`config.mk`:
```
export PLATFORM = ihp-sg13g2
export DESIGN_NAME = abc_sweeper
export DESIGN_NICKNAME = d
export VERILOG_FILES = /design/src/rtl/abc_sweeper.sv
export SDC_FILE = /design/constraint.sdc
export NUM_CORES = 1
export LEC_CHECK = 0
export BUFFER_PORTS_ARGS = -buffer_cell sg13g2_buf_2
export CAP_MARGIN = 30
export CELL_PAD_IN_SITES_DETAIL_PLACEMENT = 0
export CELL_PAD_IN_SITES_GLOBAL_PLACEMENT = 1
export CORE_AREA = 20 20 83 86
export DETAILED_ROUTE_END_ITERATION = 10
export DIE_AREA = 0 0 103 106
export PLACE_DENSITY_LB_ADDON = 0.1
export SYNTH_ARGS = -nofsm -noshare
export SYNTH_HDL_FRONTEND = slang
export SYNTH_SLANG_ARGS = --single-unit
```
`constraint.sdc`:
```
create_clock -name clk -period 3.1 [get_ports clk]
set_input_delay 0.465 -clock clk [delete_from_list [all_inputs] [get_ports clk]]
set_output_delay 0.465 -clock clk [all_outputs]
set_load 0.01 [all_outputs]
```
`src/rtl/abc_sweeper.sv`:
```
// abc_sweeper: steps {a,b,c} through 000..111 for the downstream 3-input
// function block, holding each vector DWELL cycles, samples f at the end of
// each hold into an 8-bit truth table, and pulses done when the sweep ends.
//
// Optional feature macro: ABC_SWEEP_CHECK_EN (adds expected/match/mismatch_cnt)
//
// Ports:
//   clk, rst_n    clock (rising edge), asynchronous active-low reset
//   start         sweep request, ignored while busy
//   a, b, c       vector driven to the function block ({a,b,c} = index)
//   f             function block output
//   busy          sweep in progress
//   done          one-cycle pulse on sweep completion
//   tt[7:0]       truth table, tt[i] = f sampled while {a,b,c} = i
//   expected[7:0] reference table                  (ABC_SWEEP_CHECK_EN only)
//   match         tt equals expected                (ABC_SWEEP_CHECK_EN only)
//   mismatch_cnt  popcount(tt ^ expected)           (ABC_SWEEP_CHECK_EN only)
module abc_sweeper #(
  parameter int unsigned DWELL = 4,
  parameter int unsigned CNT_W = $clog2(DWELL + 1)
) (
  input  logic       clk,
  input  logic       rst_n,
  input  logic       start,
  output logic       a,
  output logic       b,
  output logic       c,
  input  logic       f,
  output logic       busy,
  output logic       done,
  output logic [7:0] tt
`ifdef ABC_SWEEP_CHECK_EN
  ,
  input  logic [7:0] expected,
  output logic       match,
  output logic [3:0] mismatch_cnt
`endif
);

  localparam logic [CNT_W-1:0] CNT_LAST = CNT_W'(DWELL - 1);

  typedef enum logic {IDLE, SWEEP} state_t;

  state_t           state_q, state_d;
  logic [2:0]       idx_q, idx_d;
  logic [CNT_W-1:0] cnt_q, cnt_d;
  logic [7:0]       tt_d;
  logic             busy_d, done_d;
  logic             dwell_end_c;
  logic [7:0]       tt_final_c;

  assign {a, b, c} = idx_q;
  assign dwell_end_c = (cnt_q == CNT_LAST);

  // State and datapath registers
  always_ff @(posedge clk or negedge rst_n) begin
    if (!rst_n) begin
      state_q <= IDLE;
      idx_q   <= '0;
      cnt_q   <= '0;
      tt      <= '0;
      busy    <= 1'b0;
      done    <= 1'b0;
    end else begin
      state_q <= state_d;
      idx_q   <= idx_d;
      cnt_q   <= cnt_d;
      tt      <= tt_d;
      busy    <= busy_d;
      done    <= done_d;
    end
  end

  // Next-state and register updates
  always_comb begin
    state_d    = state_q;
    idx_d      = idx_q;
    cnt_d      = cnt_q;
    tt_d       = tt;
    busy_d     = busy;
    done_d     = 1'b0;
    // Table with the current sample merged in, used on the end of a dwell
    tt_final_c         = tt;
    tt_final_c[idx_q]  = f;
    case (state_q)
      IDLE: begin
        if (start) begin
          state_d = SWEEP;
          idx_d   = '0;
          cnt_d   = '0;
          tt_d    = '0;
          busy_d  = 1'b1;
        end
      end
      SWEEP: begin
        if (dwell_end_c) begin
          tt_d  = tt_final_c;
          cnt_d = '0;
          if (idx_q == 3'd7) begin
            idx_d   = '0;
            busy_d  = 1'b0;
            done_d  = 1'b1;
            state_d = IDLE;
          end else begin
            idx_d = idx_q + 3'd1;
          end
        end else begin
          cnt_d = cnt_q + CNT_W'(1);
        end
      end
      default: state_d = IDLE;
    endcase
  end

`ifdef ABC_SWEEP_CHECK_EN
  logic accept_c;
  logic finish_c;
  logic [3:0] diff_cnt_c;

  function automatic logic [3:0] popcount8(input logic [7:0] v);
    logic [3:0] n;
    n = '0;
    for (int i = 0; i < 8; i++) n = n + 4'(v[i]);
    return n;
  endfunction

  assign accept_c   = (state_q == IDLE) && start;
  assign finish_c   = (state_q == SWEEP) && dwell_end_c && (idx_q == 3'd7);
  assign diff_cnt_c = popcount8(tt_final_c ^ expected);

  // Compare against the reference only on the completion edge
  always_ff @(posedge clk or negedge rst_n) begin
    if (!rst_n) begin
      match        <= 1'b0;
      mismatch_cnt <= '0;
    end else if (accept_c) begin
      match        <= 1'b0;
      mismatch_cnt <= '0;
    end else if (finish_c) begin
      match        <= (diff_cnt_c == 4'd0);
      mismatch_cnt <= diff_cnt_c;
    end
  end
`endif

endmodule

```
==> run_results.csv, run 1 <==
group,metric,value,unit
power_and_ir_drop,netSwitchingPower,0.235,mW
outcome,status,"finished clean",
power_and_ir_drop,pwr-share-clk,0.111,
worst_setup_path,critPathArrivalTime,1230,ps
timing,fin_crit_sh,0.371,
placed_design,placement.io_buffers,16,
synthesis,synth_cell_types,24,
min_path,hold_path_class,"reg2reg",
synthesis,yosysTopAreaCellShare,0.563,
worst_setup_path,crit_chain,"and3_1, and4_2, and2_2, mux2_1",
worst_setup_path,startpoint_type,"flip-flop",
timing,hold_viol,0,
finish,syn2layout_area_growth,14.5,%
worst_setup_path,max_stage_delay,260,ps
worst_setup_path,crit_fanout,7,
clock_tree,clkTransAtPathRegs,60,ps
worst_setup_path,end_kind,"flip-flop",
synthesis,syn_inst,86,
drt,detail_route.first_pass.iterations,4,
clock_tree,clock_path_buffers,2,
drt,wl_metal4,54,um
floorplanning,die_y,106,um
synthesis,syn-num-nets,90,
drt,dr.first_iter.drc_count,36,
floorplanning,num_tap_cells,0,
placed_design,place_congestion,0.487,
placed_design,dp_hpwl,2040,um
floorplanning,rows,16,
timing,drv_fanout,0,
timing,rsz0062_at_grt,"no",
synthesis,yosys-top-cells-area,"dfrbpq_1, o21ai_1, a21oi_1, nand2_1, a21o_1",
drt,wirelength,2870,um
grt,grt_max_degree,9,
synthesis,yosys_register_bits,17,
timing,setup_tns,0,ps
power_and_ir_drop,power_density,472,mW/mm2
drt,route.detailed.drc,0,
timing,skew,5.53,ps
finish,drive_gt1_frac,0.204,
synthesis,yosysWarnings,1,
synthesis,seq_area_frac_synth,0.563,
run,max-cap-violations,0,
floorplanning,coreArea,0.00377,mm2
power_and_ir_drop,power_frac_seq,0.568,
clock_tree,cts_resized,0,
drt,vias_per_cell,5.73,
drt,vias,647,
timing,slew_headroom,0.889,
worst_setup_path,cp_num_buf_inv,0,
finish,multiInputGateArea,582,um2
clock_tree,cts_made_buffers,5,
worst_setup_path,cpLargestDelayFamily,"simple AND/OR/NAND/NOR gates",
power_and_ir_drop,p_sw_frac,0.293,
grt,grt_first_pass_wirelength,4460,um
clock_tree,cts_root_buffer,"buf_2",
drt,metal3WireLength,1250,um
worst_setup_path,path_class,"reg2reg",
grt,grt_pass1_vias,686,
grt,grt_usage,0.0406,
worst_setup_path,cpMaxStageDelayCell,"dfrbpq_1",
timing,whs,298,ps
floorplanning,die_w,103,um
timing,maxSlewViolCount,0,
drt,antenna_left,0,
finish,layout.nets,116,
clock_tree,cts_tree,"built",
clock_tree,h-tree-depth,2,
timing,fmax,0.870,GHz
clock_tree,cts_setup_buffers,0,
clock_tree,clock_latency,190,ps
synthesis,syn_area_per_cell,17.2,um2
worst_setup_path,crit_required,3180,ps
clock_tree,cts_sinks,17,
timing,period_needed,1150,ps
finish,regArea,833,um2
power_and_ir_drop,power.internal,0.565,mW
synthesis,synthesis.area,0.00148,mm2
timing,setup_viol,0,
finish,fillers,253,
floorplanning,io_pins,17,
drt,wl_per_cell,25.4,um
floorplanning,start_util,0.392,
worst_setup_path,r2r_setup_slack,1950,ps
power_and_ir_drop,ir_drop,3740,uV
floorplanning,die_area,0.0109,mm2
drt,wl_metal2,1560,um
clock_tree,cts_hold_buf,0,
finish,diodes,0,
grt,grt_overflow,0,
drt,routed.top_layer,"Metal4",
power_and_ir_drop,comb_power_share,0.321,
timing,worst_pin_slew,278,ps
power_and_ir_drop,power.leakage,133,nW
synthesis,synth_area_leader_cell,"dfrbpq_1",
grt,antenna_found_initial,0,
==> flip-flops by register name (all words and copies together) (netlist names) <==
signal	count
tt	8
cnt_q	3
state_q	1
idx_q	3
done	1
busy	1
==> final timing paths <==
check / startpoint / end / cells after the start
max: state_q$_DFF_PN0_ / tt[7]$_DFFE_PN0P_ / 4
min: busy$_DFFE_PN0P_ / busy$_DFFE_PN0P_ / 2
max reg2reg: state_q$_DFF_PN0_ / tt[7]$_DFFE_PN0P_ / 4
min reg2reg: busy$_DFFE_PN0P_ / busy$_DFFE_PN0P_ / 2
max in group asynchronous: rst_n / tt[7]$_DFFE_PN0P_ / 3
min in group asynchronous: rst_n / done$_DFF_PN0_ / 1
==> logic make-up (layout without fill, tap and decap cells) <==
family                    after synthesis  in the layout  share of synthesized area
and+or+nand+nor                        31             31                      0.185
DFF                                    17             17                      0.563
buffers and inverters                   8             35                     0.0429
xor gates and xnor gates                1              1                    0.00982
muxes                                   1              1                     0.0123
AOI/OAI and AO/OA                      28             28                      0.186
==> synthesized netlist by cell type <==
library cell  number
nand2b_1           2
nor3_1             1
mux2_1             1
nor2b_1            4
inv_1              5
a221oi_1           1
nand4_1            1
and2_1             2
xnor2_1            1
and2_2             1
and3_1             1
dfrbpq_1          17
buf_1              1
a22oi_1            1
and4_1             1
a21o_1             4
or2_1              1
buf_4              2
nor2_1             4
o21ai_1           12
nand3_1            1
a21oi_1           10
nand2_1           11
and4_2             1
==> per-stage QoR <==
step                      std cells  utilization  total power, mW  instance area, um2  setup slack, ps
after floorplan                  86            -            0.625                1480             2080
after global placement          105        0.432            0.719                1630             1920
after detailed placement        105        0.432            0.719                1630             1900
after CTS                       113        0.449            0.811                1690             1930
after global routing            113        0.449            0.855                1690             1860
final                           113        0.449            0.800                1690             1950
==> placed cells by master, fill, tap and decap left out, drive strengths merged <==
master / netlist / layout
nor2: 4 / 4
and4: 2 / 2
inv: 5 / 8
buf: 3 / 27
dfrbpq: 17 / 17
and3: 1 / 1
nand2: 11 / 11
a21oi: 10 / 10
nor3: 1 / 1
nand2b: 2 / 2
nand3: 1 / 1
nor2b: 4 / 4
nand4: 1 / 1
mux2: 1 / 1
a22oi: 1 / 1
xnor2: 1 / 1
a221oi: 1 / 1
o21ai: 12 / 12
and2: 3 / 3
or2: 1 / 1
a21o: 4 / 4
==> per-layer routing <==
| metal | vias to the layer above | track usage |
|---|---|---|
| Metal5 | - | 0 |
| Metal4 | 0 | 0 |
| Metal3 | 12 | 0.0606 |
| Metal2 | 276 | 0.109 |
| Metal1 | 359 | - |
==> worst reg2reg max path, stage by stage (launching register included) <==
cell and delay (ps):
dfrbpq_1 260, and3_1 230, and4_2 250, and2_2 140, mux2_1 160
==> cell type report <==
class	count	share of cell area
flip-flops and latches	17	0.492
repair buffers	22	0.111
multi-input cells	61	0.344
clock buffers	5	0.0268
clock inverters	3	0.00965
inverters	5	0.0161
==> power groups by stage <==
stage / Combinational, mW / Clock, mW / Sequential (mW)
2_1_floorplan: 0.157 / 0 / 0.468
3_3_place_gp: 0.261 / 0 / 0.459
3_5_place_dp: 0.259 / 0 / 0.460
4_1_cts: 0.262 / 0.0936 / 0.456
5_1_grt: 0.288 / 0.104 / 0.464
6_report: 0.257 / 0.0885 / 0.454
Power figures use the tool's default switching activity.
==> inputs of run 2 (changes only) <==
- clock period: 3.1 -> 1.2 ns (I/O delays scaled with it)
==> run_results.csv, run 2 (same netlist as run 1, synthesis figures left out) <==
group,metric,value,unit
outcome,status,"finished clean",
floorplanning,start_util,0.392,
floorplanning,rows,16,
worst_setup_path,path_class,"reg2reg",
finish,final_cell_mix,"buf_2, dfrbpq_1, o21ai_1",
min_path,hold_path_class,"in2async",
clock_tree,clkTransAtPathRegs,50,ps
placed_design,dp_hpwl,2010,um
drt,route.detailed.drc,0,
placed_design,place_congestion,0.488,
drt,vias,642,
finish,reg_top3,"tt (8), cnt_q (3), idx_q (3)",
drt,wl_per_cell,22.5,um
timing,maxSlewViolCount,0,
drt,wirelength,2550,um
finish,largest_register_ffs,8,
timing,slew_headroom,0.886,
grt,grt_max_degree,9,
drt,metal3WireLength,1190,um
finish,fin_area,0.00169,mm2
floorplanning,die_y,106,um
power_and_ir_drop,comb_power_share,0.321,
grt,grt_first_pass_wirelength,4260,um
worst_setup_path,end_kind,"flip-flop",
clock_tree,cts_hold_buf,0,
grt,grt_pass1_vias,716,
clock_tree,cts_root_buffer,"buf_2",
finish,layout.nets,116,
grt,grt_overflow,0,
power_and_ir_drop,ir_drop,11600,uV
floorplanning,coreArea,0.00377,mm2
drt,wl_metal2,1340,um
clock_tree,clock_path_buffers,2,
drt,wl_metal4,18,um
timing,fin_crit_sh,0.910,
floorplanning,num_tap_cells,0,
timing,worst_slack,108,ps
finish,finish.utilization,0.449,
timing,skew,2.25,ps
drt,detail_route.first_pass.iterations,3,
timing,setup_viol,0,
clock_tree,clock_latency,190,ps
power_and_ir_drop,p_sw_frac,0.284,
finish,fillers,242,
finish,drive_gt1_frac,0.204,
floorplanning,die_w,103,um
finish,mostFrequentLayoutCell,"buf_2",
clock_tree,cts_resized,0,
finish,diodes,0,
drt,vias_per_cell,5.68,
placed_design,placement.io_buffers,16,
timing,period_needed,1090,ps
drt,dr.first_iter.drc_count,22,
power_and_ir_drop,power.leakage,135,nW
drt,antenna_left,0,
worst_setup_path,startpoint_type,"flip-flop",
timing,rsz0062_at_grt,"no",
power_and_ir_drop,power_frac_seq,0.571,
timing,drv_fanout,0,
timing,setup_tns,0,ps
run,max-cap-violations,0,
clock_tree,cts_made_buffers,5,
power_and_ir_drop,pwr-share-clk,0.108,
finish,top_register,"tt",
worst_setup_path,crit_fanout,7,
timing,fmax,0.915,GHz
power_and_ir_drop,power_density,1200,mW/mm2
worst_setup_path,critPathArrivalTime,1170,ps
clock_tree,cts_sinks,17,
clock_tree,cts_setup_buffers,0,
timing,hold_viol,0,
power_and_ir_drop,netSwitchingPower,0.579,mW
timing,worst_pin_slew,286,ps
power_and_ir_drop,power.internal,1.46,mW
placed_design,place_area,0.00163,mm2
clock_tree,cts_tree,"built",
floorplanning,die_area,0.0109,mm2
floorplanning,io_pins,17,
finish,syn2layout_area_growth,14.5,%
grt,antenna_found_initial,0,
placed_design,place_ws,127,ps
worst_setup_path,crit_required,1280,ps
power_and_ir_drop,report.power.total,2.04,mW
grt,grt_usage,0.0374,
clock_tree,h-tree-depth,2,
[run 2: cell counts in the layout (fill, tap and decap cells not counted)]
Identical to the previous run, type by type.
[run 2: worst paths after layout]
kind / cells after the start / slack (ps) / end / startpoint
hold reg to reg: 2 / 290 / tt[1]$_DFFE_PN0P_ / tt[1]$_DFFE_PN0P_
max in group asynchronous: 2 / 760 / idx_q[0]$_DFFE_PN0P_ / rst_n
hold / removal: 1 / 160 / busy$_DFFE_PN0P_ / rst_n
setup / recovery: 4 / 110 / tt[7]$_DFFE_PN0P_ / state_q$_DFF_PN0_
min in group clk: 3 / 210 / tt[6]$_DFFE_PN0P_ / f
setup reg to reg: 4 / 110 / tt[7]$_DFFE_PN0P_ / state_q$_DFF_PN0_
[run 2: critical path, stage by stage, from the launching register on]
cell and delay, ps:
dfrbpq_1 240, and3_1 220, and4_2 230, and2_2 130
mux2_1 160
[run 2: layout make-up]
class	instances	area [um2]	share of cell area
Sequential cell	17	833	0.492
Multi-Input combinational cell	61	582	0.344
Clock inverter	3	16.3	0.00965
Clock buffer	5	45.4	0.0268
Timing Repair Buffer	22	189	0.111
Inverter	5	27.2	0.0161
[run 2: power by group through the flow]
stage	Sequential, mW	Combinational, mW	Clock (mW)
2_1_floorplan	1.21	0.406	0
3_3_place_gp	1.18	0.672	0
3_5_place_dp	1.18	0.670	0
4_1_cts	1.17	0.675	0.226
5_1_grt	1.19	0.762	0.250
6_report	1.16	0.655	0.219
[run 2: through the flow]
step	hold WS (ps)	cells
3_5_place_dp	280	105
4_1_cts	152	113
3_3_place_gp	277	105
6_report	158	113
5_1_grt	135	113
2_1_floorplan	269	86
[run 2: metal layers]
layer,GRT usage,share of wire,vias to the layer above
Metal1,-,-,363
Metal2,0.0929,0.53,275
Metal5,0,0,-
Metal4,0,0.0071,0
Metal3,0.0612,0.47,4
==> inputs of run 3 (changes only) <==
- ABC_AREA: default -> 1
- CORE_AREA: 20 20 83 86 -> default
- CORE_MARGIN: default -> 20
- CORE_UTILIZATION: default -> 39
- DIE_AREA: 0 0 103 106 -> default
==> run_results.csv, run 3 <==
group,metric,value,unit
power_and_ir_drop,ir_drop,28500,uV
floorplanning,die_w,103,um
synthesis,seq_area_frac_synth,0.533,
clock_tree,clkTransAtPathRegs,60,ps
run,max-cap-violations,0,
floorplanning,num_tap_cells,0,
worst_setup_path,cpMaxStageDelayCell,"dfrbpq_1",
power_and_ir_drop,power.internal,1.46,mW
finish,fillers,253,
placed_design,dp_hpwl,1950,um
finish,stdcell_count,126,
min_path,hold_path_class,"in2async",
worst_setup_path,max_stage_delay,230,ps
drt,dr.first_iter.drc_count,31,
timing,drv_fanout,0,
finish,multiInputGateArea,608,um2
power_and_ir_drop,power_frac_seq,0.569,
synthesis,synthesis.area,0.00156,mm2
floorplanning,start_util,0.411,
drt,metal3WireLength,1260,um
power_and_ir_drop,netSwitchingPower,0.630,mW
worst_setup_path,crit_fanout,7,
synthesis,synth_cell_types,15,
synthesis,yosys-top-cells-area,"dfrbpq_1, nand2_1, nand2_2, nand2b_1, nand3_1",
grt,grt_overflow,0,
worst_setup_path,critPathArrivalTime,1050,ps
worst_setup_path,crit_chain,"nand2_2, inv_2, nand2_2, nand2_2, buf_1, inv_1, nand2_1, nand2_1",
finish,final_cell_mix,"nand2_1, buf_2, dfrbpq_1",
finish,drive_gt1_frac,0.270,
finish,largest_register_ffs,8,
outcome,status,"finished clean",
worst_setup_path,path_class,"reg2reg",
floorplanning,rows,16,
clock_tree,clock_latency,190,ps
floorplanning,io_pins,17,
synthesis,post-synth-top-count-cell,"nand2_1",
clock_tree,cts_hold_buf,0,
synthesis,synth_area_leader_cell,"dfrbpq_1",
timing,period_needed,973,ps
grt,antenna_found_initial,0,
timing,rsz0062_at_grt,"no",
timing,worst_slack,227,ps
timing,setup_viol,0,
synthesis,netlist_top_cells_count,"nand2_1, dfrbpq_1, nand2_2",
worst_setup_path,cpLargestDelayFamily,"simple AND/OR/NAND/NOR gates",
worst_setup_path,crit_required,1280,ps
timing,fin_crit_sh,0.811,
timing,slew_headroom,0.908,
clock_tree,cts_root_buffer,"buf_2",
clock_tree,cts_made_buffers,5,
synthesis,syn_area_per_cell,15.6,um2
power_and_ir_drop,pwr-share-clk,0.107,
drt,antenna_left,0,
clock_tree,cts_resized,0,
synthesis,syn_inst,100,
timing,skew,9.19,ps
placed_design,place_ws,249,ps
timing,hold_viol,0,
floorplanning,die_y,103,um
synthesis,yosys_register_bits,17,
power_and_ir_drop,power.leakage,133,nW
timing,maxSlewViolCount,0,
power_and_ir_drop,p_sw_frac,0.301,
finish,top_register,"tt",
drt,wl_metal2,1320,um
synthesis,yosysTopAreaCellShare,0.533,
clock_tree,cts_sinks,17,
finish,reg_top3,"tt (8), cnt_q (3), idx_q (3)",
floorplanning,coreArea,0.00380,mm2
worst_setup_path,end_kind,"flip-flop",
clock_tree,cts_setup_buffers,0,
floorplanning,die_area,0.0107,mm2
drt,wl_metal4,17,um
finish,regArea,833,um2
synthesis,synth_ff_type,"dfrbpq_1",
grt,grt_max_degree,9,
grt,grt_first_pass_wirelength,4460,um
placed_design,place_congestion,0.488,
clock_tree,h-tree-depth,2,
drt,wl_per_cell,20.7,um
finish,syn2layout_area_growth,10.7,%
grt,grt_pass1_vias,751,
drt,vias_per_cell,5.26,
power_and_ir_drop,comb_power_share,0.324,
power_and_ir_drop,power_density,1210,mW/mm2
finish,diodes,0,
placed_design,placement.io_buffers,16,
drt,vias,663,
timing,setup_tns,0,ps
worst_setup_path,cp_common_cell,"nand2_2",
drt,wirelength,2600,um
timing,worst_pin_slew,231,ps
clock_tree,cts_tree,"built",
finish,mostFrequentLayoutCell,"nand2_1",
timing,fmax,1.03,GHz
finish,layout.nets,129,
drt,detail_route.first_pass.iterations,4,
grt,grt_usage,0.0401,
worst_setup_path,startpoint_type,"flip-flop",
drt,route.detailed.drc,0,
clock_tree,clock_path_buffers,2,
synthesis,syn-num-nets,104,
placed_design,dp_cells,118,
synthesis,yosysWarnings,1,
worst_setup_path,cp_num_buf_inv,3,
[run 3: cell types whose count changed after synthesis, sizes merged, moves of 4 or more]
cell	before	now
a21o	4	0
a21oi	10	3
inv	5	9
nand2	11	41
nand2b	2	7
nand3	1	6
o21ai	12	5
[run 3: per-stage QoR]
step / area, um2 / total power, mW / hold slack [ps] / utilization
3_3_place_gp: 1670 / 1.89 / 271 / 0.438
2_1_floorplan: 1560 / 1.69 / 257 / -
3_5_place_dp: 1670 / 1.89 / 270 / 0.438
4_1_cts: 1730 / 2.12 / 154 / 0.455
6_report: 1730 / 2.09 / 158 / 0.455
5_1_grt: 1730 / 2.25 / 147 / 0.455
[run 3: routing by layer]
layer,up-vias,share of wire,GRT usage
Metal1,372,-,-
Metal3,2,0.49,0.0655
Metal5,-,0,0
Metal2,289,0.51,0.0993
Metal4,0,0.0065,0
[run 3: final timing paths]
| kind | start | endpoint | slack (ps) | depth (start not counted) |
|---|---|---|---|---|
| hold / removal | rst_n | tt[5]$_DFFE_PN0P_ | 160 | 1 |
| max in group asynchronous | rst_n | busy$_DFFE_PN0P_ | 740 | 2 |
| min in group clk | start | cnt_q[0]$_DFFE_PN0P_ | 200 | 4 |
| setup reg to reg | state_q$_DFF_PN0_ | idx_q[0]$_DFFE_PN0P_ | 230 | 8 |
| hold reg to reg | tt[0]$_DFFE_PN0P_ | tt[0]$_DFFE_PN0P_ | 290 | 2 |
| setup / recovery | state_q$_DFF_PN0_ | idx_q[0]$_DFFE_PN0P_ | 230 | 8 |
[run 3: power groups by stage]
stage | Sequential, mW | Combinational (mW) | Clock (mW)
final | 1.19 | 0.679 | 0.224
after global placement | 1.20 | 0.689 | 0
after detailed placement | 1.20 | 0.689 | 0
after floorplan | 1.22 | 0.466 | 0
after global routing | 1.22 | 0.784 | 0.252
after CTS | 1.20 | 0.695 | 0.229
[run 3: layout make-up]
cell class,count,share of cell area
Multi-Input combinational cell,72,0.352
Inverter,9,0.0304
Clock inverter,3,0.00944
Clock buffer,5,0.0262
Timing Repair Buffer,20,0.101
Sequential cell,17,0.482
[run 3: cells by family after synthesis]
logic type,share of synthesized area
buffers and inverters,0.0778
and+or+nand+nor,0.343
DFF,0.533
AOI/OAI and AO/OA,0.0465
[run 3: worst reg2reg max path: stages, from the launching register on]
cell and delay [ps]:
dfrbpq_1 230, nand2_2 90, inv_2 40, nand2_2 70
nand2_2 90, buf_1 180, inv_1 80, nand2_1 40
nand2_1 50
